This design was run with modified .lib files in place of the original ASAP7 PDK's. Gate delays, capacitances and power were changed (see the excerpt below), so these are not the results of the original ASAP7. The PDK's .lef, .gds and wire RC files are unchanged.

`src/rtl/dmem_arbiter_if.sv`:
```
// Bus bundle between the two data-memory requesters, the arbiter and the memory port.
// The master modport is the arbiter's view; slave is the surrounding requesters and memory.
interface dmem_arbiter_if;
    logic        req0_i;
    logic [63:0] addr0_i;
    logic [1:0]  byte_en0_i;
    logic        wr0_i;
    logic [63:0] wr_data0_i;
    logic        gnt0_o;
    logic        rvalid0_o;
    logic [63:0] rdata0_o;
    logic        err0_o;

    logic        req1_i;
    logic [63:0] addr1_i;
    logic [1:0]  byte_en1_i;
    logic        wr1_i;
    logic [63:0] wr_data1_i;
    logic        gnt1_o;
    logic        rvalid1_o;
    logic [63:0] rdata1_o;
    logic        err1_o;

    logic        mem_req_o;
    logic [63:0] mem_addr_o;
    logic [1:0]  mem_byte_en_o;
    logic        mem_wr_o;
    logic [63:0] mem_wr_data_o;
    logic        mem_gnt_i;
    logic        mem_rvalid_i;
    logic [63:0] mem_rdata_i;
    logic        busy_o;

    modport master (
        input  req0_i, addr0_i, byte_en0_i, wr0_i, wr_data0_i,
        input  req1_i, addr1_i, byte_en1_i, wr1_i, wr_data1_i,
        output gnt0_o, rvalid0_o, rdata0_o, err0_o,
        output gnt1_o, rvalid1_o, rdata1_o, err1_o,
        output mem_req_o, mem_addr_o, mem_byte_en_o, mem_wr_o, mem_wr_data_o,
        input  mem_gnt_i, mem_rvalid_i, mem_rdata_i,
        output busy_o
    );

    modport slave (
        output req0_i, addr0_i, byte_en0_i, wr0_i, wr_data0_i,
        output req1_i, addr1_i, byte_en1_i, wr1_i, wr_data1_i,
        input  gnt0_o, rvalid0_o, rdata0_o, err0_o,
        input  gnt1_o, rvalid1_o, rdata1_o, err1_o,
        input  mem_req_o, mem_addr_o, mem_byte_en_o, mem_wr_o, mem_wr_data_o,
        output mem_gnt_i, mem_rvalid_i, mem_rdata_i,
        input  busy_o
    );
endinterface

```
`src/rtl/dmem_arbiter.sv`:
```
// Two-port round-robin arbiter for the single data-memory port: one outstanding
// transaction, response routed to its owner, optional response timeout.
module dmem_arbiter #(
    parameter int unsigned TIMEOUT_CYCLES = 64
) (
    input  logic           clk,
    input  logic           resetn,
    dmem_arbiter_if.master bus
);
    localparam int CNT_W = (TIMEOUT_CYCLES < 1) ? 1 : $clog2(TIMEOUT_CYCLES + 1);

    typedef enum logic [1:0] {IDLE, REQ, RSP} state_t;

    state_t      state_reg, state_next;
    logic        owner_reg;
    logic        last_winner_reg;
    logic [CNT_W-1:0] cnt_reg;
    logic [63:0] addr_reg;
    logic [1:0]  byte_en_reg;
    logic        wr_reg;
    logic [63:0] wr_data_reg;

    logic        any_req;
    logic        winner;
    logic        timeout;
    logic        rsp_ok;
    logic        resp_fire;
    logic        resp_err;
    logic [63:0] rdata_sel;
    logic [1:0]  gnt_vec;
    logic [1:0]  rvalid_vec;
    logic [1:0]  err_vec;
    logic [63:0] rdata_vec [2];

    assign any_req = bus.req0_i | bus.req1_i;
    // Under contention the port that did not win last time goes first.
    assign winner  = (bus.req0_i && bus.req1_i) ? ~last_winner_reg : bus.req1_i;

    assign timeout   = (TIMEOUT_CYCLES != 0) && (state_reg != IDLE)
                       && (cnt_reg == CNT_W'(TIMEOUT_CYCLES));
    assign rsp_ok    = (state_reg == RSP) && bus.mem_rvalid_i;
    assign resp_fire = rsp_ok | timeout;
    assign resp_err  = timeout & ~rsp_ok;
    assign rdata_sel = ((state_reg == RSP) && !resp_err) ? bus.mem_rdata_i : 64'd0;

    always_comb begin
        state_next = state_reg;
        gnt_vec    = 2'b00;
        case (state_reg)
            IDLE: begin
                if (any_req) begin
                    gnt_vec[winner] = 1'b1;
                    state_next      = REQ;
                end
            end
            REQ: begin
                if (timeout)
                    state_next = IDLE;
                else if (bus.mem_gnt_i)
                    state_next = RSP;
            end
            RSP: begin
                if (resp_fire)
                    state_next = IDLE;
            end
            default: state_next = IDLE;
        endcase
    end

    always_ff @(posedge clk or negedge resetn) begin
        if (!resetn) begin
            state_reg       <= IDLE;
            owner_reg       <= 1'b0;
            last_winner_reg <= 1'b1;
            cnt_reg         <= '0;
            addr_reg        <= '0;
            byte_en_reg     <= '0;
            wr_reg          <= 1'b0;
            wr_data_reg     <= '0;
        end else begin
            state_reg <= state_next;
            if (state_reg == IDLE && any_req) begin
                owner_reg       <= winner;
                last_winner_reg <= winner;
                cnt_reg         <= '0;
                addr_reg        <= winner ? bus.addr1_i    : bus.addr0_i;
                byte_en_reg     <= winner ? bus.byte_en1_i : bus.byte_en0_i;
                wr_reg          <= winner ? bus.wr1_i      : bus.wr0_i;
                wr_data_reg     <= winner ? bus.wr_data1_i : bus.wr_data0_i;
            end else if (state_reg != IDLE && cnt_reg != '1) begin
                // Saturate so a disabled timeout never wraps into a false match.
                cnt_reg <= cnt_reg + CNT_W'(1);
            end
        end
    end

    genvar gi;
    generate
        for (gi = 0; gi < 2; gi++) begin : g_port
            assign rvalid_vec[gi] = resp_fire && (owner_reg == 1'(gi));
            assign err_vec[gi]    = resp_err  && (owner_reg == 1'(gi));
            assign rdata_vec[gi]  = (owner_reg == 1'(gi)) ? rdata_sel : 64'd0;
        end
    endgenerate

    assign bus.gnt0_o    = gnt_vec[0];
    assign bus.gnt1_o    = gnt_vec[1];
    assign bus.rvalid0_o = rvalid_vec[0];
    assign bus.rvalid1_o = rvalid_vec[1];
    assign bus.err0_o    = err_vec[0];
    assign bus.err1_o    = err_vec[1];
    assign bus.rdata0_o  = rdata_vec[0];
    assign bus.rdata1_o  = rdata_vec[1];

    // A timeout in REQ withdraws the request in the same cycle it fires.
    assign bus.mem_req_o     = (state_reg == REQ) && !timeout;
    assign bus.mem_addr_o    = addr_reg;
    assign bus.mem_byte_en_o = byte_en_reg;
    assign bus.mem_wr_o      = wr_reg;
    assign bus.mem_wr_data_o = wr_data_reg;
    assign bus.busy_o        = (state_reg != IDLE);
endmodule

```
`src/flat_wrapper.sv`:
```
// flat-port wrapper written by rule: the top's interface ports become plain ports
module dmem_arbiter_flat 
#(
    parameter int unsigned TIMEOUT_CYCLES = 64
)
  (clk, resetn, bus_req0_i, bus_addr0_i, bus_byte_en0_i, bus_wr0_i, bus_wr_data0_i, bus_req1_i, bus_addr1_i, bus_byte_en1_i, bus_wr1_i, bus_wr_data1_i, bus_gnt0_o, bus_rvalid0_o, bus_rdata0_o, bus_err0_o, bus_gnt1_o, bus_rvalid1_o, bus_rdata1_o, bus_err1_o, bus_mem_req_o, bus_mem_addr_o, bus_mem_byte_en_o, bus_mem_wr_o, bus_mem_wr_data_o, bus_mem_gnt_i, bus_mem_rvalid_i, bus_mem_rdata_i, bus_busy_o);
  dmem_arbiter_if bus_i ();
  input  logic clk;
  input  logic resetn;
  input wire logic [$bits(bus_i.req0_i)-1:0] bus_req0_i;
  input wire logic [$bits(bus_i.addr0_i)-1:0] bus_addr0_i;
  input wire logic [$bits(bus_i.byte_en0_i)-1:0] bus_byte_en0_i;
  input wire logic [$bits(bus_i.wr0_i)-1:0] bus_wr0_i;
  input wire logic [$bits(bus_i.wr_data0_i)-1:0] bus_wr_data0_i;
  input wire logic [$bits(bus_i.req1_i)-1:0] bus_req1_i;
  input wire logic [$bits(bus_i.addr1_i)-1:0] bus_addr1_i;
  input wire logic [$bits(bus_i.byte_en1_i)-1:0] bus_byte_en1_i;
  input wire logic [$bits(bus_i.wr1_i)-1:0] bus_wr1_i;
  input wire logic [$bits(bus_i.wr_data1_i)-1:0] bus_wr_data1_i;
  output wire logic [$bits(bus_i.gnt0_o)-1:0] bus_gnt0_o;
  output wire logic [$bits(bus_i.rvalid0_o)-1:0] bus_rvalid0_o;
  output wire logic [$bits(bus_i.rdata0_o)-1:0] bus_rdata0_o;
  output wire logic [$bits(bus_i.err0_o)-1:0] bus_err0_o;
  output wire logic [$bits(bus_i.gnt1_o)-1:0] bus_gnt1_o;
  output wire logic [$bits(bus_i.rvalid1_o)-1:0] bus_rvalid1_o;
  output wire logic [$bits(bus_i.rdata1_o)-1:0] bus_rdata1_o;
  output wire logic [$bits(bus_i.err1_o)-1:0] bus_err1_o;
  output wire logic [$bits(bus_i.mem_req_o)-1:0] bus_mem_req_o;
  output wire logic [$bits(bus_i.mem_addr_o)-1:0] bus_mem_addr_o;
  output wire logic [$bits(bus_i.mem_byte_en_o)-1:0] bus_mem_byte_en_o;
  output wire logic [$bits(bus_i.mem_wr_o)-1:0] bus_mem_wr_o;
  output wire logic [$bits(bus_i.mem_wr_data_o)-1:0] bus_mem_wr_data_o;
  input wire logic [$bits(bus_i.mem_gnt_i)-1:0] bus_mem_gnt_i;
  input wire logic [$bits(bus_i.mem_rvalid_i)-1:0] bus_mem_rvalid_i;
  input wire logic [$bits(bus_i.mem_rdata_i)-1:0] bus_mem_rdata_i;
  output wire logic [$bits(bus_i.busy_o)-1:0] bus_busy_o;
  assign bus_i.req0_i = bus_req0_i;
  assign bus_i.addr0_i = bus_addr0_i;
  assign bus_i.byte_en0_i = bus_byte_en0_i;
  assign bus_i.wr0_i = bus_wr0_i;
  assign bus_i.wr_data0_i = bus_wr_data0_i;
  assign bus_i.req1_i = bus_req1_i;
  assign bus_i.addr1_i = bus_addr1_i;
  assign bus_i.byte_en1_i = bus_byte_en1_i;
  assign bus_i.wr1_i = bus_wr1_i;
  assign bus_i.wr_data1_i = bus_wr_data1_i;
  assign bus_gnt0_o = bus_i.gnt0_o;
  assign bus_rvalid0_o = bus_i.rvalid0_o;
  assign bus_rdata0_o = bus_i.rdata0_o;
  assign bus_err0_o = bus_i.err0_o;
  assign bus_gnt1_o = bus_i.gnt1_o;
  assign bus_rvalid1_o = bus_i.rvalid1_o;
  assign bus_rdata1_o = bus_i.rdata1_o;
  assign bus_err1_o = bus_i.err1_o;
  assign bus_mem_req_o = bus_i.mem_req_o;
  assign bus_mem_addr_o = bus_i.mem_addr_o;
  assign bus_mem_byte_en_o = bus_i.mem_byte_en_o;
  assign bus_mem_wr_o = bus_i.mem_wr_o;
  assign bus_mem_wr_data_o = bus_i.mem_wr_data_o;
  assign bus_i.mem_gnt_i = bus_mem_gnt_i;
  assign bus_i.mem_rvalid_i = bus_mem_rvalid_i;
  assign bus_i.mem_rdata_i = bus_mem_rdata_i;
  assign bus_busy_o = bus_i.busy_o;
  dmem_arbiter #(.TIMEOUT_CYCLES(TIMEOUT_CYCLES)) u_core (.clk(clk), .resetn(resetn), .bus(bus_i));
endmodule
```
`config.mk`:
```
export PLATFORM = asap7
export DESIGN_NAME = dmem_arbiter_flat
export DESIGN_NICKNAME = d
export VERILOG_FILES = /design/src/rtl/dmem_arbiter_if.sv /design/src/rtl/dmem_arbiter.sv /design/src/flat_wrapper.sv
export SDC_FILE = /design/constraint.sdc
export NUM_CORES = 1
export LEC_CHECK = 0
export BUFFER_PORTS_ARGS = -buffer_cell BUFx2_ASAP7_75t_R
export CAP_MARGIN = 20
export CORE_MARGIN = 3
export CORE_UTILIZATION = 40
export CORNER = TC
export CTS_BUF_LIST = BUFx8_ASAP7_75t_R
export CTS_CLUSTER_SIZE = 25
export DETAILED_ROUTE_END_ITERATION = 7
export PLACE_DENSITY = 0.86
export SLEW_MARGIN = 15
export SYNTH_ARGS = -nofsm -noshare
export SYNTH_HDL_FRONTEND = slang
export SYNTH_SLANG_ARGS = --single-unit
export TC_NLDM_LIB_FILES = /design/modified/asap7sc7p5t_AO_RVT_TT_nldm_211120.lib /design/modified/asap7sc7p5t_INVBUF_RVT_TT_nldm_220122.lib /design/modified/asap7sc7p5t_OA_RVT_TT_nldm_211120.lib /design/modified/asap7sc7p5t_SIMPLE_RVT_TT_nldm_211120.lib /design/modified/asap7sc7p5t_SEQ_RVT_TT_nldm_220123.lib
```
`constraint.sdc`:
```
# times in ps, capacitances in fF
create_clock -name clk -period 150 [get_ports clk]
set_input_delay 22.5 -clock clk [delete_from_list [all_inputs] [get_ports clk]]
set_output_delay 22.5 -clock clk [all_outputs]
set_load 2 [all_outputs]
```
`asap7_excerpts/config.mk`:
```
# Some lines of asap7/config.mk
# The design's config.mk overrides what is set with ?=.
export DONT_USE_CELLS          = *x1p*_ASAP7* *xp*_ASAP7*
export DONT_USE_CELLS          += SDF* ICG*
export IO_PLACER_H             ?= M4
export IO_PLACER_V             ?= M5
export MIN_ROUTING_LAYER       ?= M2
export MIN_CLK_ROUTING_LAYER   ?= M4
export MAX_ROUTING_LAYER       ?= M7
```
`asap7_excerpts/tech.lef`:
```
# Some lines of asap7/lef/asap7_tech_1x_201209.lef
LAYER M1
  TYPE ROUTING ;
  DIRECTION VERTICAL ;
  PITCH 0.036 ;
  WIDTH 0.018 ;
END M1
LAYER M2
  TYPE ROUTING ;
  DIRECTION HORIZONTAL ;
  WIDTH 0.018 ;
  PITCH 0.045 0.036 ;
END M2
LAYER M3
  TYPE ROUTING ;
  DIRECTION VERTICAL ;
  PITCH 0.036 ;
  WIDTH 0.018 ;
END M3
LAYER M4
  TYPE ROUTING ;
  DIRECTION HORIZONTAL ;
  PITCH 0.048 ;
  WIDTH 0.024 ;
END M4
LAYER M5
  TYPE ROUTING ;
  DIRECTION VERTICAL ;
  PITCH 0.048 ;
  WIDTH 0.024 ;
END M5
LAYER M6
  TYPE ROUTING ;
  DIRECTION HORIZONTAL ;
  PITCH 0.064 ;
  WIDTH 0.032 ;
END M6
LAYER M7
  TYPE ROUTING ;
  DIRECTION VERTICAL ;
  PITCH 0.064 ;
  WIDTH 0.032 ;
  TYPE ROUTING ;
  DIRECTION VERTICAL ;
END M7
# Some lines of asap7/lef/asap7sc7p5t_28_R_1x_220121a.lef
SITE asap7sc7p5t
  CLASS CORE ;
  SIZE 0.054 BY 0.270 ;
END asap7sc7p5t
```
`asap7_excerpts/setRC.tcl`:
```
# Some lines of asap7/setRC.tcl
# kohm/um and fF/um, for estimates until the routed wires are extracted.
set_layer_rc -layer M2 -resistance 4.62311E-02 -capacitance 1.84542E-01
set_layer_rc -layer M3 -resistance 3.63251E-02 -capacitance 1.53955E-01
set_layer_rc -layer M4 -resistance 2.03083E-02 -capacitance 1.89434E-01
set_layer_rc -layer M5 -resistance 1.93005E-02 -capacitance 1.71593E-01
set_layer_rc -layer M6 -resistance 1.18619E-02 -capacitance 1.76146E-01
set_layer_rc -layer M7 -resistance 1.25311E-02 -capacitance 1.47030E-01
set_wire_rc -signal -resistance 3.23151E-02 -capacitance 1.73323E-01
set_wire_rc -clock -resistance 5.13971E-02 -capacitance 1.44549E-01
```
`asap7_excerpts/modified/cells.lib`:
```
/* modified .lib (not the original values) */
/* Excerpt of the modified library that the flow read. It holds, for a selection of cell families,
   the type with the most total area after synthesis of run 1. It also covers part of the worst
   setup path after layout of run 1. Delay tables are given for some arcs of that path, cut to the
   rows and columns near its slews and loads. The other tables are samples, cut to their first index
   points. Units and nominal conditions, the same in each file, are given once. Other cells,
   attributes and tables are omitted. */
/* /design/modified/asap7sc7p5t_AO_RVT_TT_nldm_211120.lib (modified) */
library (asap7sc7p5t_AO_RVT_TT_nldm_211120) {
  delay_model : table_lookup;
  capacitive_load_unit (1,ff);
  leakage_power_unit : "1pW";
  time_unit : "1ps";
  voltage_unit : "1V";
  nom_voltage : 0.7;
  lu_table_template (delay_template_7x7_x1) {
    variable_1 : input_net_transition;
    variable_2 : total_output_net_capacitance;
  }
  power_lut_template (power_template_7x7_x1) {
    variable_1 : input_transition_time;
    variable_2 : total_output_net_capacitance;
  }
  cell (AO222x2_ASAP7_75t_R) {
    area : 0.17496;
    leakage_power () {
      value : 229.711;
    }
    pin (Y) {
      direction : output;
      function : "(A1 * A2) + (B1 * B2) + (C1 * C2)";
      timing () {
        related_pin : "A1";
        timing_sense : positive_unate;
        timing_type : combinational;
        cell_rise (delay_template_7x7_x1) {
          index_1 ("5, 10, 20");
          index_2 ("1.44, 2.88, 5.76");
          values ( \
            "12.9374, 14.9717, 18.3563", \
            "13.6697, 15.7023, 19.0938", \
            "15.2822, 17.3104, 20.683" \
          );
        }
      }
      internal_power () {
        related_pin : "C2";
        when : "(!A1 * !A2 * !B1 * !B2 * C1)";
        rise_power (power_template_7x7_x1) {
          index_1 ("5, 10");
          index_2 ("1.44, 2.88");
          values ( \
            "0.0954178, 0.099545", \
            "0.0942312, 0.0981674" \
          );
        }
      }
    }
    pin (A1) {
      direction : input;
      capacitance : 0.537;
      rise_capacitance : 0.529948;
      fall_capacitance : 0.537;
    }
    pin (A2) {
      direction : input;
      capacitance : 0.504373;
      rise_capacitance : 0.504367;
      fall_capacitance : 0.504373;
    }
    pin (B1) {
      direction : input;
      capacitance : 0.53351;
      rise_capacitance : 0.527008;
      fall_capacitance : 0.53351;
    }
    pin (B2) {
      direction : input;
      capacitance : 0.489065;
      rise_capacitance : 0.489065;
      fall_capacitance : 0.48783;
    }
    pin (C1) {
      direction : input;
      capacitance : 0.577361;
      rise_capacitance : 0.577361;
      fall_capacitance : 0.576479;
    }
    pin (C2) {
      direction : input;
      capacitance : 0.534871;
      rise_capacitance : 0.534871;
      fall_capacitance : 0.527824;
    }
  }
}
/* /design/modified/asap7sc7p5t_INVBUF_RVT_TT_nldm_220122.lib (modified) */
library (asap7sc7p5t_INVBUF_RVT_TT_nldm_211120) {
  lu_table_template (delay_template_7x7_x1) {
    variable_1 : input_net_transition;
    variable_2 : total_output_net_capacitance;
  }
  cell (BUFx10_ASAP7_75t_R) {
    area : 0.20412;
    pin (Y) {
      direction : output;
      function : "A";
      timing () {
        related_pin : "A";
        timing_sense : positive_unate;
        timing_type : combinational;
        cell_fall (delay_template_7x7_x1) {
          index_1 ("20, 40, 80");
          index_2 ("23.04, 46.08");
          values ( \
            "23.4648, 29.1514", \
            "28.169, 33.8307", \
            "35.6579, 41.4378" \
          );
        }
      }
    }
    pin (A) {
      direction : input;
      capacitance : 1.12245;
      rise_capacitance : 1.12245;
      fall_capacitance : 1.12226;
    }
  }
  cell (BUFx2_ASAP7_75t_R) {
    area : 0.0729;
    leakage_power () {
      value : 283.766;
    }
    pin (Y) {
      direction : output;
      function : "A";
    }
    pin (A) {
      direction : input;
      capacitance : 0.496879;
      rise_capacitance : 0.496879;
      fall_capacitance : 0.496834;
    }
  }
  cell (INVx1_ASAP7_75t_R) {
    area : 0.04374;
    leakage_power () {
      value : 97.7133;
    }
    pin (Y) {
      direction : output;
      function : "!A";
      timing () {
        related_pin : "A";
        timing_sense : negative_unate;
        timing_type : combinational;
        cell_rise (delay_template_7x7_x1) {
          index_1 ("5, 10, 20");
          index_2 ("0.72, 1.44");
          values ( \
            "5.66386, 8.06982", \
            "7.13348, 9.52504", \
            "9.50642, 12.5203" \
          );
        }
      }
    }
    pin (A) {
      direction : input;
      capacitance : 0.502142;
      rise_capacitance : 0.502142;
      fall_capacitance : 0.501914;
    }
  }
}
/* /design/modified/asap7sc7p5t_OA_RVT_TT_nldm_211120.lib (modified) */
library (asap7sc7p5t_OA_RVT_TT_nldm_211120) {
  lu_table_template (delay_template_7x7_x1) {
    variable_1 : input_net_transition;
    variable_2 : total_output_net_capacitance;
  }
  cell (OA211x2_ASAP7_75t_R) {
    area : 0.11664;
    leakage_power () {
      value : 286.787;
    }
    pin (Y) {
      direction : output;
      function : "(A1 * B * C) + (A2 * B * C)";
      timing () {
        related_pin : "A1";
        timing_sense : positive_unate;
        timing_type : combinational;
        cell_rise (delay_template_7x7_x1) {
          index_1 ("5, 10");
          index_2 ("1.44, 2.88, 5.76");
          values ( \
            "24.2258, 28.0812, 34.5182", \
            "25.5233, 29.3835, 35.8129" \
          );
        }
      }
    }
    pin (A1) {
      direction : input;
      capacitance : 0.351426;
      rise_capacitance : 0.347849;
      fall_capacitance : 0.351426;
    }
    pin (A2) {
      direction : input;
      capacitance : 0.372174;
      rise_capacitance : 0.371989;
      fall_capacitance : 0.372174;
    }
    pin (B) {
      direction : input;
      capacitance : 0.283545;
      rise_capacitance : 0.283545;
      fall_capacitance : 0.279035;
    }
    pin (C) {
      direction : input;
      capacitance : 0.291207;
      rise_capacitance : 0.291207;
      fall_capacitance : 0.285016;
    }
  }
}
/* /design/modified/asap7sc7p5t_SIMPLE_RVT_TT_nldm_211120.lib (modified) */
library (asap7sc7p5t_SIMPLE_RVT_TT_nldm_211120) {
  lu_table_template (delay_template_7x7_x1) {
    variable_1 : input_net_transition;
    variable_2 : total_output_net_capacitance;
  }
  power_lut_template (power_template_7x7_x1) {
    variable_1 : input_transition_time;
    variable_2 : total_output_net_capacitance;
  }
  cell (AND4x1_ASAP7_75t_R) {
    area : 0.10206;
    leakage_power () {
      value : 104.104;
    }
    pin (Y) {
      direction : output;
      function : "(A * B * C * D)";
      timing () {
        related_pin : "C";
        timing_sense : positive_unate;
        timing_type : combinational;
        cell_fall (delay_template_7x7_x1) {
          index_1 ("20, 40");
          index_2 ("0.72, 1.44");
          values ( \
            "12.0626, 13.633", \
            "15.3102, 16.9336" \
          );
        }
      }
      internal_power () {
        related_pin : "D";
        rise_power (power_template_7x7_x1) {
          index_1 ("5, 10, 20");
          index_2 ("0.72, 1.44");
          values ( \
            "0.0640759, 0.0663445", \
            "0.0620514, 0.0642568", \
            "0.059347, 0.0614538" \
          );
        }
      }
    }
    pin (A) {
      direction : input;
      capacitance : 0.493535;
      rise_capacitance : 0.492574;
      fall_capacitance : 0.493535;
    }
    pin (B) {
      direction : input;
      capacitance : 0.458592;
      rise_capacitance : 0.458592;
      fall_capacitance : 0.44917;
    }
    pin (C) {
      direction : input;
      capacitance : 0.455922;
      rise_capacitance : 0.455922;
      fall_capacitance : 0.444955;
    }
    pin (D) {
      direction : input;
      capacitance : 0.471257;
      rise_capacitance : 0.471257;
      fall_capacitance : 0.460486;
    }
  }
  cell (NAND2x1_ASAP7_75t_R) {
    area : 0.08748;
    leakage_power () {
      value : 107.658;
    }
    pin (Y) {
      direction : output;
      function : "(!A) + (!B)";
      timing () {
        related_pin : "A";
        timing_sense : negative_unate;
        timing_type : combinational;
        cell_fall (delay_template_7x7_x1) {
          index_1 ("5, 10, 20, 40");
          index_2 ("0.72, 1.44");
          values ( \
            "4.63745, 5.94307", \
            "5.46364, 6.78317", \
            "6.59475, 8.14736", \
            "8.19789, 10.1116" \
          );
        }
      }
    }
    pin (A) {
      direction : input;
      capacitance : 0.910968;
      rise_capacitance : 0.910968;
      fall_capacitance : 0.877653;
    }
    pin (B) {
      direction : input;
      capacitance : 0.911105;
      rise_capacitance : 0.909736;
      fall_capacitance : 0.911105;
    }
  }
  cell (NOR2x1_ASAP7_75t_R) {
    area : 0.08748;
    leakage_power () {
      value : 163.305;
    }
    pin (Y) {
      direction : output;
      function : "(!A * !B)";
      timing () {
        related_pin : "A";
        timing_sense : negative_unate;
        timing_type : combinational;
        cell_rise (delay_template_7x7_x1) {
          index_1 ("5, 10");
          index_2 ("0.72, 1.44");
          values ( \
            "5.69764, 7.42002", \
            "6.6207, 8.35668" \
          );
        }
      }
    }
    pin (A) {
      direction : input;
      capacitance : 0.720979;
      rise_capacitance : 0.693895;
      fall_capacitance : 0.720979;
    }
    pin (B) {
      direction : input;
      capacitance : 0.73237;
      rise_capacitance : 0.73237;
      fall_capacitance : 0.730591;
    }
  }
  cell (OR3x1_ASAP7_75t_R) {
    area : 0.08748;
    leakage_power () {
      value : 104.714;
    }
    pin (Y) {
      direction : output;
      function : "(A) + (B) + (C)";
    }
    pin (A) {
      direction : input;
      capacitance : 0.402226;
      rise_capacitance : 0.402226;
      fall_capacitance : 0.4008;
    }
    pin (B) {
      direction : input;
      capacitance : 0.376082;
      rise_capacitance : 0.368385;
      fall_capacitance : 0.376082;
    }
    pin (C) {
      direction : input;
      capacitance : 0.376277;
      rise_capacitance : 0.367862;
      fall_capacitance : 0.376277;
    }
  }
  cell (OR5x1_ASAP7_75t_R) {
    area : 0.11664;
    pin (Y) {
      direction : output;
      function : "(A) + (B) + (C) + (D) + (E)";
      timing () {
        related_pin : "E";
        timing_sense : positive_unate;
        timing_type : combinational;
        cell_fall (delay_template_7x7_x1) {
          index_1 ("5, 10, 20");
          index_2 ("2.88, 5.76, 11.52");
          values ( \
            "38.9163, 46.9847, 60.9381", \
            "39.6691, 47.7347, 61.6831", \
            "40.9501, 49.0145, 62.9758" \
          );
        }
      }
    }
    pin (A) {
      direction : input;
      capacitance : 0.351329;
      rise_capacitance : 0.351329;
      fall_capacitance : 0.350402;
    }
    pin (B) {
      direction : input;
      capacitance : 0.319374;
      rise_capacitance : 0.311546;
      fall_capacitance : 0.319374;
    }
    pin (C) {
      direction : input;
      capacitance : 0.318244;
      rise_capacitance : 0.310192;
      fall_capacitance : 0.318244;
    }
    pin (D) {
      direction : input;
      capacitance : 0.318672;
      rise_capacitance : 0.310788;
      fall_capacitance : 0.318672;
    }
    pin (E) {
      direction : input;
      capacitance : 0.344042;
      rise_capacitance : 0.335586;
      fall_capacitance : 0.344042;
    }
  }
  cell (TIEHIx1_ASAP7_75t_R) {
    area : 0.04374;
    leakage_power () {
      value : 1.87642;
    }
    pin (H) {
      direction : output;
      function : "1";
    }
  }
}
/* /design/modified/asap7sc7p5t_SEQ_RVT_TT_nldm_220123.lib (modified) */
library (asap7sc7p5t_SEQ_RVT_TT_nldm_220123) {
  lu_table_template (delay_template_7x7) {
    variable_1 : input_net_transition;
    variable_2 : total_output_net_capacitance;
  }
  power_lut_template (passive_power_template_7x1) {
    variable_1 : input_transition_time;
  }
  cell (DFFASRHQNx1_ASAP7_75t_R) {
    area : 0.37908;
    leakage_power () {
      value : 300.097;
    }
    pin (QN) {
      direction : output;
      function : "IQN";
      timing () {
        related_pin : "CLK";
        timing_sense : non_unate;
        timing_type : rising_edge;
        cell_rise (delay_template_7x7) {
          index_1 ("10, 20");
          index_2 ("0.72, 1.44, 2.88");
          values ( \
            "30.7462, 33.7534, 38.7036", \
            "32.6923, 35.7096, 40.6545" \
          );
        }
      }
    }
    pin (CLK) {
      direction : input;
      capacitance : 0.342545;
      rise_capacitance : 0.342545;
      fall_capacitance : 0.341211;
      internal_power () {
        when : "(!D * !RESETN * !SETN * !QN)";
        rise_power (passive_power_template_7x1) {
          index_1 ("5, 10");
          values ( \
            "0.18691, 0.184876" \
          );
        }
      }
    }
    pin (D) {
      direction : input;
      capacitance : 0.415642;
      rise_capacitance : 0.415642;
      fall_capacitance : 0.413479;
    }
    pin (RESETN) {
      direction : input;
      capacitance : 0.547445;
      rise_capacitance : 0.547445;
      fall_capacitance : 0.54562;
    }
    pin (SETN) {
      direction : input;
      capacitance : 0.798793;
      rise_capacitance : 0.797158;
      fall_capacitance : 0.798793;
    }
    ff (IQN,IQNN) {
      clear : "!SETN";
      clocked_on : "CLK";
      next_state : "!D";
      preset : "!RESETN";
    }
  }
}
```
The following results are with the modified .lib, not the original.
After elaboration in Yosys (flattened, before gate mapping)
Index checks and enable logic that the tools add are counted.
- word-level logic and storage cells: 61
- output and inout bits: 267
- input bits: 332
- bits in registers: 142
- bitwise gates (word level): 6
- mux-type cells: 19
- add/subtract/negate cells: 1
- magnitude comparators: 2
- reduce and logical (&&, ||, !) cells: 18
- equal/unequal tests: 7
- operator list (operator ; count):
    $mux W64 ; 5
    $mux W2 ; 7
    $mux W7 ; 2
    $logic_and A1 B1 Y1 ; 12
    $add A7 B1 Y7 const B ; 1
    $eq A7 B7 Y1 const B ; 1
    $ne A7 B7 Y1 const B ; 1
    $pmux W2 S3 ; 1
    $ne A2 B1 Y1 const B ; 2
    $reduce_bool A2 Y1 ; 2
    $mux W1 ; 3
    $ne A3 B2 Y1 const B ; 1
    $not A1 Y1 ; 3
    $reduce_and A3 Y1 ; 1
    $eq A2 B1 Y1 const B ; 1
    $eq A2 B2 Y1 const B ; 1
    $logic_not A1 Y1 ; 2
    $logic_not A2 Y1 ; 1
    $lt A1 B2 Y1 const B ; 1
    $or A1 B1 Y1 ; 2
    $and A1 B1 Y1 ; 1
    $demux W1 S1 ; 1
    $ge A1 B1 Y1 const B ; 1

Depth between registers and ports, before layout
Gate-level depths: netlist of run 1.
- depth in word-level cells: 8
- depth in mapped cells: 7
- mapped depth without buffers: 4

Worst setup path after synthesis of run 1
Ideal clock, no wire load.
- path type: flip-flop to flip-flop
- start point: register u_core.state_reg[0]
- end point: register u_core.addr_reg[0], in the netlist u_core.bus.mem_addr_o[0]
- setup time: 4.4 ps
- required time: 145.6 ps
- stages on the path, launching flop included: 8
- clock period less this slack: 165.0 ps
- path slack: -15.0 ps
- arrival time: 160.6 ps
- buffers on the path: 4
- cells stage by stage: DFFASRHQNx1 AND2x4 BUFx6f OA211x2 BUFx6f BUFx12f BUFx6f AO222x2
- cells in the longest elaborated chain, start to end: 2
- RTL lines (what ; RTL line ; RTL):
    start, declared ; dmem_arbiter.sv:14 ; state_t state_reg, state_next;
    start signal, assigned ; dmem_arbiter.sv:81 ; state_reg <= state_next;
    $logic_not A2 Y1 ; dmem_arbiter.sv:82 ; if (state_reg == IDLE && any_req) begin
    $logic_and A1 B1 Y1 ; dmem_arbiter.sv:82 ;
    end signal, assigned ; dmem_arbiter.sv:86 ; addr_reg <= winner ? bus.addr1_i : bus.addr0_i;
    end, declared ; dmem_arbiter.sv:18 ; logic [63:0] addr_reg;
No other way between the ends.
A chain may end at the register's enable or synchronous reset.

Final worst setup path of run 1
- start point: register u_core.cnt_reg[0]
- end point: output bus_rdata1_o[19]
- cells in the longest elaborated chain, start to end: 7
- RTL lines (what ; RTL line ; RTL):
    start, declared ; dmem_arbiter.sv:17 ; logic [CNT_W-1:0] cnt_reg;
    start signal, assigned ; dmem_arbiter.sv:92 ; cnt_reg <= cnt_reg + CNT_W'(1);
    $eq A7 B7 Y1 ; dmem_arbiter.sv:40 ; && (cnt_reg == CNT_W'(TIMEOUT_CYCLES));
    $logic_and A1 B1 Y1 ; dmem_arbiter.sv:40 ;
    $and A1 B1 Y1 ; dmem_arbiter.sv:43 ; assign resp_err = timeout & ~rsp_ok;
    $logic_not A1 Y1 ; dmem_arbiter.sv:44 ; assign rdata_sel = ((state_reg == RSP) && !resp_err) ? bus.mem_rdata_i : 64'd0;
    $logic_and A1 B1 Y1 ; dmem_arbiter.sv:44 ;
    $mux W64 ; dmem_arbiter.sv:44 ;
    $mux W64 ; dmem_arbiter.sv:102 ; assign rdata_vec[gi] = (owner_reg == 1'(gi)) ? rdata_sel : 64'd0;
    end, declared ; flat_wrapper.sv:26 ; output wire logic [$bits(bus_i.rdata1_o)-1:0] bus_rdata1_o;
No other way between the ends.

Cells and area after synthesis of run 1, for the excerpt's cell types
- cells by type (library cell ; count ; total area (µm²)):
    DFFASRHQNx1 ; 142 ; 53.829
    AO222x2 ; 131 ; 22.920
    AND4x1 ; 130 ; 13.268
    INVx1 ; 144 ; 6.299
    BUFx2 ; 78 ; 5.686
    OA211x2 ; 7 ; 0.816
    OR3x1 ; 6 ; 0.525
    NAND2x1 ; 5 ; 0.437
    NOR2x1 ; 5 ; 0.437
    OR5x1 ; 2 ; 0.233
    TIEHIx1 ; 1 ; 0.044
    other types (15) ; 43 ; 5.074
    all cells ; 694 ; 109.569

Slew, load and delay along the final worst setup path of run 1
With extracted wires. A load is pins plus wire; the timer also models wire resistance, so a delay can differ from the table's value at that load.
- path type: flip-flop to output port
- clock arrival at the launching flip-flop: 41.4 ps
- arc by arc (library cell ; pins ; transitions ; wire delay to the input (ps) ; slew at the input (ps) ; load (fF) ; arc delay (ps) ; output arrival (ps)):
    DFFASRHQNx1 ; CLK -> QN ; rise -> rise ; 0.0 ; 10.1 ; 1.58 ; 34.2 ; 75.7
    NAND2x1 ; A -> Y ; rise -> fall ; 0.0 ; 16.0 ; 0.91 ; 6.5 ; 82.2
    OR5x1 ; E -> Y ; fall -> fall ; 0.0 ; 6.9 ; 3.01 ; 39.5 ; 121.8
    BUFx10 ; A -> Y ; fall -> fall ; 0.1 ; 22.5 ; 27.51 ; 22.2 ; 144.1
    AND4x1 ; C -> Y ; fall -> fall ; 7.6 ; 30.6 ; 1.40 ; 15.2 ; 166.9
    BUFx3 ; A -> Y ; fall -> fall ; 0.2 ; 8.0 ; 3.03 ; 13.2 ; 180.3
- arrival time: 180.9 ps
- required time: 127.5 ps
- path slack: -53.4 ps

The following results are with the modified .lib, not the original.
==> flow_metrics.tcl, run 1 <==
set metrics [dict create \
    dp_hpwl_mm 4.55 \
    worst-r2r-cell-count 7 \
    first_pass_iters 5 \
    tns_ps -8569 \
    finalInstanceArea_sq_um 192 \
    antennaDiodeCount 0 \
    area_growth_pct 74.9 \
    h-tree-depth 4 \
    die_y_microns 22.6 \
    synth_flop_cell "DFFASRHQNx1" \
    clock_latency_ps 42 \
    cts_root_buf "BUFx8" \
    powerDensity_nw_per_um2 30200 \
    ff2ff_setup_slack_ps -23 \
    slew_viol_final 0 \
    fin_crit_sh_pct 136 \
    rr_endpoint "u_core.bus.mem_wr_data_o[9]" \
    fp.dieW_microns 22.6 \
    cts_made_buffers 17 \
    syn_inst 694 \
    maxCapViolations 0 \
    remaining_drc_errors 0 \
    dpl.cell_count 1524 \
    ys_seq_elements 142 \
    start_util_pct 40.9 \
    status "complete, but fails checks" \
    die-area_sq_um 509 \
    drt_iter0_markers 481 \
    critPathCaptureType "output port" \
    ys_seq_area_share_pct 49.1 \
    nets 2039 \
    tritoncts "built" \
    critPathRequiredTime_ps 128 \
    vias_per_cell 7.47 \
    fill_cells 1010 \
    rsz0062_at_grt "yes" \
    worstHoldEndpoint "u_core.state_reg[1]" \
    gr-usage-all-layers_pct 14.0 \
    drt-total-wl_mm 6.25 \
    grt_max_degree 52 \
    fin_skew_ps 3.66 \
    grt_pass1_wl_mm 8.54 \
    grt_pass1_vias 12569 \
    wire_per_inst_microns 3.39 \
    peakVddDrop_mv 13.4 \
    slew_headroom_pct 83.6 \
    drive_gt1_share_pct 65.5 \
    ys_warn_count 1 \
    placed_area_sq_um 162 \
    min_period_ps 203 \
    cp.arrival_ps 181 \
    synth-async-reset-ratio_pct 100 \
    setup_viol 268 \
    antenna_left 0 \
    vias 13740 \
    worstMarginPinSlew_ps 52.4 \
    core_sq_um 268 \
    hold_path_depth 3 \
    final_util_pct 71.6 \
    timing_hold_violations_final 0 \
    syn_area_per_cell_sq_um 0.158 \
    violations "negative setup slack" \
    start_kind "flop" \
    synth_cell_types 26 \
    clock_path_buffers 2 \
    clkTransAtPathRegs_ps 10 \
    worstPathMaxFanout 51 \
    place_congestion 0.599 \
    layout_setup_ws_ps -53.4 \
    p_leak_uw 0.271 \
    grt-ovfl-total 0 \
    fmax_mhz 4920 \
    numClockSinks 142 \
    ios 599 \
    port_buffers 598 \
    final-instance-count-excl-fill 1840 \
    row_count 60 \
    critPathKind "reg -> out" \
    hp-class "in -> reg" \
    r2r_start "u_core.state_reg[1]" \
    hp-start "bus_mem_rvalid_i" \
    syn_area_sq_um 110 \
]
## cells in the mapped netlist (all sizes together) (2+ instances only)
master / count / area (sq um)
INV: 145 / 6.36
DFFASRHQN: 142 / 53.8
AO222: 131 / 22.9
AND4: 130 / 13.3
BUF: 92 / 7.79
OA211: 7 / 0.816
AND2: 6 / 0.583
OR3: 6 / 0.525
NAND2: 5 / 0.437
NOR2: 5 / 0.437
AO21: 4 / 0.350
OR2: 4 / 0.350
AO32: 3 / 0.350
AOI21: 3 / 0.350
AND3: 2 / 0.175
OAI21: 2 / 0.233
OR4: 2 / 0.204
OR5: 2 / 0.233
## worst max path at each step
stage | start | to | slack (ps) | cells after the start
floorplan | u_core.state_reg[0] | u_core.bus.mem_addr_o[0] | -15 | 7
CTS | u_core.cnt_reg[0] | bus_rdata1_o[56] | -49 | 5
finish | u_core.cnt_reg[0] | bus_rdata1_o[19] | -53 | 5
global placement | u_core.cnt_reg[2] | bus_rdata1_o[61] | -7 | 5
global route | u_core.cnt_reg[0] | bus_rdata1_o[61] | -58 | 5
detailed placement | u_core.cnt_reg[2] | bus_rdata1_o[56] | -9 | 5
## logic make-up after synthesis
kind of cell,count (synthesis),synth area share [%]
other cells,1,0.0399
flops,142,49.1
buf+inv,237,12.9
compound gates,152,23.1
simple gates,162,14.8
## routing by layer
| layer | track usage [%] | up-vias | wire [microns] |
|---|---|---|---|
| M2 | 22.5 | 6857 | 1390 |
| M4 | 13.5 | 421 | 1530 |
| M7 | 0 | - | 0 |
| M5 | 9.12 | 16 | 706 |
| M3 | 25.0 | 1863 | 2600 |
| M1 | - | 4577 | - |
| M6 | 0.284 | 6 | 15 |
## critical path, stage by stage, from the launching register on
cell and delay [ps]:
DFFASRHQNx1 34, NAND2x1 7, OR5x1 39, BUFx10 22, AND4x1 15, BUFx3 13
## layout make-up
class	count	area [sq um]	area share, %
clock buffer	19	3.32	1.74
clock inverter	13	2.17	1.13
inverter	145	6.42	3.35
multi-input combinational	314	41.6	21.7
sequential	142	53.8	28.1
tap	120	3.50	1.83
tie	142	6.21	3.24
timing repair buffer	945	74.6	38.9
## report_power, final
part	internal (uW)	total, uW	switching [uW]
logic	1370	3530	2170
registers	1310	1500	185
clock network	324	760	436
## per-stage QoR
step	hold slack, ps	power, uW	setup WS, ps
after global routing	1.00	5960	-58.5
after CTS	0.540	5630	-48.8
after detailed placement	29.2	4640	-8.65
final	1.72	5790	-53.4
after floorplan	7.03	3520	-15.0
after global placement	29.0	4600	-6.78
## layout by cell type (no fill, tap or decap), drive strengths merged
cell	count
OAI21	2
TIEHI	142
CKINVDC	4
BUF	964
OR5	2
OR2	4
OA211	7
OAI22	1
AO222	131
INV	154
AOI21	3
OR3	6
OR4	2
NOR2	5
AND4	130
AND2	6
DFFASRHQN	142
AO21	4
AO32	3
AND3	2
NAND2	5
AOI211	1
## repair_timing
action,CTS,global route
setup endpoints to repair,199,270
gates resized for setup,99,6
hold buffers,265,2
pin swaps,7,9
cloned,7,0
hold endpoints to repair,139,1
setup buffers,10,0
(Power assumes the default switching activity.)
==> inputs of run 2 (changes only) <==
--- a/config.mk
+++ b/config.mk
@@ -7,13 +7,13 @@
 export LEC_CHECK = 0
 export BUFFER_PORTS_ARGS = -buffer_cell BUFx2_ASAP7_75t_R
 export CAP_MARGIN = 20
-export CORE_MARGIN = 3
-export CORE_UTILIZATION = 40
+export CORE_AREA = 1 1 19.8 20
 export CORNER = TC
 export CTS_BUF_LIST = BUFx8_ASAP7_75t_R
 export CTS_CLUSTER_SIZE = 25
 export DETAILED_ROUTE_END_ITERATION = 7
-export PLACE_DENSITY = 0.86
+export DIE_AREA = 0 0 20.8 21
+export PLACE_DENSITY = 0.71
 export SLEW_MARGIN = 15
 export SYNTH_ARGS = -nofsm -noshare
 export SYNTH_HDL_FRONTEND = slang
The following results are with the modified .lib, not the original.
==> run 2 against run 1 <==
Critical path type unchanged. Wire length fell by 28%. The flow still finishes with violations (negative setup slack). Non-clock buffer count rose by 15. Setup slack improved by 4.7 ps. Total power fell by 2.8%. Clock skew fell by 1.4 ps. Die area fell by 14%. Combinational power barely moved. Sequential power fell by 3%. Global-route usage fell by 2.0 points. Critical endpoint is now bus_rdata0_o[25]. First-iteration DRC count fell by 45%. Register-to-register slack got worse by 6 ps. Cell area rose by 1.9%.
==> flow_metrics.tcl, run 2 (same netlist as run 1, synthesis figures left out) <==
set metrics [dict create \
    status "complete, but fails checks" \
    violations "negative setup slack" \
    wire_per_inst_microns 2.41 \
    critPathRequiredTime_ps 128 \
    clock_path_buffers 2 \
    start_kind "flop" \
    critPathKind "reg -> out" \
    cp.arrival_ps 176 \
    p_clk_share_pct 11.7 \
    timing.hold.ws_ps 4.59 \
    port_buffers 598 \
    intPower_uw 3040 \
    dr_wl_m3_mm 2.14 \
    first_pass_iters 4 \
    critPathCaptureType "output port" \
    p_leak_uw 0.296 \
    maxCapViolations 0 \
    drt-total-wl_mm 4.52 \
    start_util_pct 30.9 \
    r2r_start "u_core.state_reg[0]" \
    slew_headroom_pct 79.6 \
    setup_viol 268 \
    dp_slack_ps -8.00 \
    core_sq_um 354 \
    gr-usage-all-layers_pct 12.0 \
    fin_crit_sh_pct 133 \
    routed-wl-m4_microns 738 \
    powerDensity_nw_per_um2 28800 \
    swShare_pct 45.9 \
    hp-start "bus_mem_gnt_i" \
    clkTransAtPathRegs_ps 9 \
    cts_made_buffers 17 \
    vias_per_cell 6.90 \
    place_congestion 0.595 \
    area_growth_pct 78.2 \
    drive_gt1_share_pct 65.8 \
    hp-class "in -> reg" \
    die_y_microns 21 \
    max_stage_delay_ps 35 \
    layout_setup_ws_ps -48.8 \
    row_count 70 \
    remaining_drc_errors 0 \
    fmax_mhz 5030 \
    crit_chain "NAND2x1, OR5x1, BUFx6f, BUFx12f, AND4x1, BUFx3" \
    h-tree-depth 4 \
    rsz0062_at_grt "yes" \
    fill_cells 1571 \
    tritoncts "built" \
    fin_skew_ps 2.28 \
    worstMarginPinSlew_ps 65.3 \
    grt-ovfl-total 0 \
    final_cell_mix "BUFx2, BUFx3, INVx1" \
    min_period_ps 199 \
    tns_ps -8685 \
    vias 12924 \
    grt_pass1_wl_mm 6.64 \
    fp.dieW_microns 20.8 \
    clock_latency_ps 40 \
    critPathSlowestCell "DFFASRHQNx1" \
    crit_buf_inv 3 \
    placed_area_sq_um 163 \
    final_common_cell "BUFx2" \
    nets 2054 \
    peakVddDrop_mv 7.88 \
    cts_root_buf "BUFx8" \
    grt_max_degree 43 \
    dp_hpwl_mm 3.26 \
    combPwrFrac_pct 62.2 \
    seqPwrFrac_pct 26.0 \
    antenna_left 0 \
    m2_length_mm 1.32 \
    worstPathMaxFanout 25 \
    antennaDiodeCount 0 \
    drt_iter0_markers 266 \
    ios 599 \
    timing_hold_violations_final 0 \
    die-area_sq_um 437 \
    cp_top_family "simple AND/OR/NAND/NOR gates" \
    slew_viol_final 0 \
    crit_start "u_core.cnt_reg[3]" \
    finalInstanceArea_sq_um 195 \
    grt_pass1_vias 12381 \
    numClockSinks 142 \
    p_switching_uw 2580 \
]
## run 2: worst paths after layout
check / slack, ps / to / cells after the start
max: -49 / bus_rdata0_o[25] / 6
min: 5 / u_core.state_reg[0] / 3
max reg2reg: -28 / u_core.bus.mem_addr_o[6] / 8
min reg2reg: 41 / u_core.bus.mem_addr_o[24] / 2
max in group asynchronous: 97 / u_core.bus.mem_byte_en_o[1] / 4
min in group asynchronous: 12 / u_core.bus.mem_wr_data_o[29] / 3
## run 2: final cells by class
type | count | area [sq um] | area share [%]
Clock inverter | 14 | 1.11 | 0.568
Tie cell | 142 | 6.21 | 3.18
Tap cell | 140 | 4.08 | 2.09
Sequential cell | 142 | 53.8 | 27.6
Clock buffer | 17 | 2.97 | 1.52
Timing Repair Buffer | 960 | 79.0 | 40.5
Multi-Input combinational cell | 314 | 41.6 | 21.3
Inverter | 145 | 6.42 | 3.29
## run 2: worst reg2reg max path, stage by stage (launching register included)
cell	delay (ps)
DFFASRHQNx1	34
BUFx3	13
AND2x4	11
OA211x2	34
BUFx6f	13
BUFx3	13
BUFx12f	12
BUFx6f	23
AO222x2	22
## run 2: per-stage QoR
stage / utilization, % / power (uW) / cells
floorplan: - / 3520 / 835
global placement: 46.1 / 4550 / 1545
detailed placement: 46.1 / 4560 / 1545
CTS: 54.7 / 5560 / 1868
global route: 55.1 / 5830 / 1874
finish: 55.1 / 5630 / 1874
## run 2: power by group through the flow
stage	clock [uW]	combinational [uW]	sequential [uW]
floorplan	0	2060	1460
global placement	0	3090	1460
detailed placement	0	3090	1470
CTS	668	3430	1460
global route	695	3650	1490
finish	661	3500	1460
## run 2: metal layers
layer  vias up  global-route usage (%)  part of all wire (%)
M1        4606                       -                     -
M2        6573                    23.6                    29
M3        1429                    24.3                    47
M4         316                    6.23                    16
M5           0                    4.97                   7.1
M6           0                       0                     0
M7           -                       0                     0
## run 2: timing repair
| action | in CTS | in global routing |
|---|---|---|
| endpoints found under the setup margin | 244 | 270 |
| hold endpoints to repair | 141 | 0 |
| setup buffers | 17 | 6 |
| hold buffers | 266 | 0 |
| resized for setup | 159 | 39 |
| cloned | 11 | 1 |
| pin swaps | 16 | 18 |
==> inputs of run 3 (changes only) <==
--- a/config.mk
+++ b/config.mk
@@ -9,11 +9,12 @@
 export CAP_MARGIN = 20
 export CORE_AREA = 1 1 19.8 20
 export CORNER = TC
-export CTS_BUF_LIST = BUFx8_ASAP7_75t_R
+export CTS_BUF_LIST = BUFx2_ASAP7_75t_R BUFx4_ASAP7_75t_R BUFx8_ASAP7_75t_R
 export CTS_CLUSTER_SIZE = 25
 export DETAILED_ROUTE_END_ITERATION = 7
 export DIE_AREA = 0 0 20.8 21
 export PLACE_DENSITY = 0.71
+export SETUP_SLACK_MARGIN = 10.0
 export SLEW_MARGIN = 15
 export SYNTH_ARGS = -nofsm -noshare
 export SYNTH_HDL_FRONTEND = slang
The following results are with the modified .lib, not the original.
==> run 3 against run 2 <==
Largest cell class unchanged. Critical path type unchanged. Global-route usage up 1.1 points. The run still ends with negative setup slack unresolved. First-iteration DRC count up 46%. Register-to-register slack about the same. Wire length up 26%.
==> flow_metrics.tcl, run 3 (same netlist as run 1, synthesis figures left out) <==
set metrics [dict create \
    rsz0062_at_grt "yes" \
    port_buffers 598 \
    antenna_left 0 \
    final-instance-count-excl-fill 2158 \
    r2r_start "u_core.state_reg[1]" \
    row_count 70 \
    m2_length_mm 1.48 \
    final_common_cell "BUFx2" \
    min_period_ps 208 \
    remaining_drc_errors 0 \
    cts_made_buffers 17 \
    timing.hold.ws_ps 2.92 \
    place_congestion 0.620 \
    ios 599 \
    grt_pass1_wl_mm 7.21 \
    drt_iter0_markers 389 \
    dp_slack_ps -10.6 \
    hp-class "in -> reg" \
    routed-wl-m4_microns 992 \
    worstPathMaxFanout 34 \
    area_growth_pct 100 \
    peakVddDrop_mv 9.00 \
    tritoncts "built" \
    start_util_pct 30.9 \
    powerDensity_nw_per_um2 27800 \
    slew_viol_final 0 \
    crit_start "u_core.cnt_reg[2]" \
    first_pass_iters 6 \
    p_leak_uw 0.352 \
    numClockSinks 142 \
    grt_pass1_vias 13072 \
    maxCapViolations 0 \
    fin_crit_sh_pct 139 \
    timing_hold_violations_final 0 \
    start_kind "flop" \
    dr_wl_m3_mm 2.81 \
    slew_headroom_pct 77.9 \
    die_y_microns 21 \
    dp_hpwl_mm 3.32 \
    vias_per_cell 7.02 \
    h-tree-depth 4 \
    critPathKind "reg -> out" \
    antennaDiodeCount 0 \
    status "complete, but fails checks" \
    clock_path_buffers 2 \
    max_stage_delay_ps 35 \
    top_layer "M7" \
    core_sq_um 354 \
    vias 15141 \
    nets 2339 \
    worstMarginPinSlew_ps 70.7 \
    layout_setup_ws_ps -58.1 \
    critPathSlowestCell "OR5x1" \
    violations "negative setup slack" \
    critPathCaptureType "output port" \
    final_util_pct 61.9 \
    cp.arrival_ps 186 \
    drive_gt1_share_pct 70.7 \
    gr-usage-all-layers_pct 13.1 \
    setup_viol 274 \
    die-area_sq_um 437 \
    fp.dieW_microns 20.8 \
    clock_latency_ps 49 \
    dpl.cell_count 1549 \
    final_cell_mix "BUFx2, INVx1, DFFASRHQNx1, TIEHIx1, AO222x2" \
    clkTransAtPathRegs_ps 10 \
    grt-ovfl-total 0 \
    critPathRequiredTime_ps 128 \
    cts_root_buf "BUFx4" \
    fmax_mhz 4800 \
    wire_per_inst_microns 2.63 \
    drt-total-wl_mm 5.68 \
    fin_skew_ps 2.96 \
    grt_max_degree 75 \
    hp-start "bus_wr_data0_i[39]" \
    crit_chain "NAND2x1, OR5x1, BUFx6f, BUFx12f, AND4x1, BUFx2" \
]
## run 3: cell count changes in the layout (fill, tap and decap cells not counted), sizes merged
cell and delta:
BUF +288, INV -4
## run 3: worst paths after layout
path	endpoint	slack, ps	cells past startpoint
max	bus_rdata0_o[9]	-58	6
min	u_core.bus.mem_wr_data_o[39]	3	3
min in group asynchronous	u_core.last_winner_reg	5	3
max in group asynchronous	u_core.bus.mem_addr_o[40]	102	4
max reg2reg	u_core.bus.mem_addr_o[48]	-29	8
min reg2reg	u_core.last_winner_reg	39	2
## run 3: cell type report
cell class,count,area [sq um]
clock buffers,20,3.32
flip-flops and latches,142,53.8
repair buffers,1245,103
tie cells,142,6.21
multi-input cells,314,41.7
clock inverters,10,0.758
well taps,140,4.08
inverters,145,6.43
fillers,1346,135
## run 3: per-layer routing
layer / global-route usage (%) / vias up
M1: - / 5175
M5: 5.73 / 2
M4: 7.17 / 392
M6: 0 / 2
M3: 27.3 / 1950
M2: 24.3 / 7620
M7: 0 / -
## run 3: worst max-delay path: cells and delay by family, from the launching register on
kind	cells	cell delay, ps
buffers and inverters	3	44
flip-flops	1	35
AND/OR/NAND/NOR	3	53
## run 3: report_power, final
| part | internal, uW | total [uW] | switching [uW] |
|---|---|---|---|
| Combinational | 1660 | 3920 | 2250 |
| Clock | 302 | 678 | 376 |
| Sequential | 1310 | 1500 | 184 |
## run 3: stage by stage
step	instance area (sq um)	TNS (ps)	power, uW
6_report	219	-10514	6090
3_5_place_dp	164	-1008	4580
5_1_grt	219	-12128	6260
4_1_cts	203	-9381	5770
2_1_floorplan	117	-1520	3540
3_3_place_gp	164	-898	4550
## run 3: repair_timing
action / 4_1_cts / 5_1_grt
pin swaps: 81 / 41
resized for setup: 192 / 24
setup endpoints to repair: 269 / 276
endpoints found under the hold margin: 149 / 103
gates cloned: 27 / 1
setup buffers: 14 / 8
hold buffers: 326 / 205
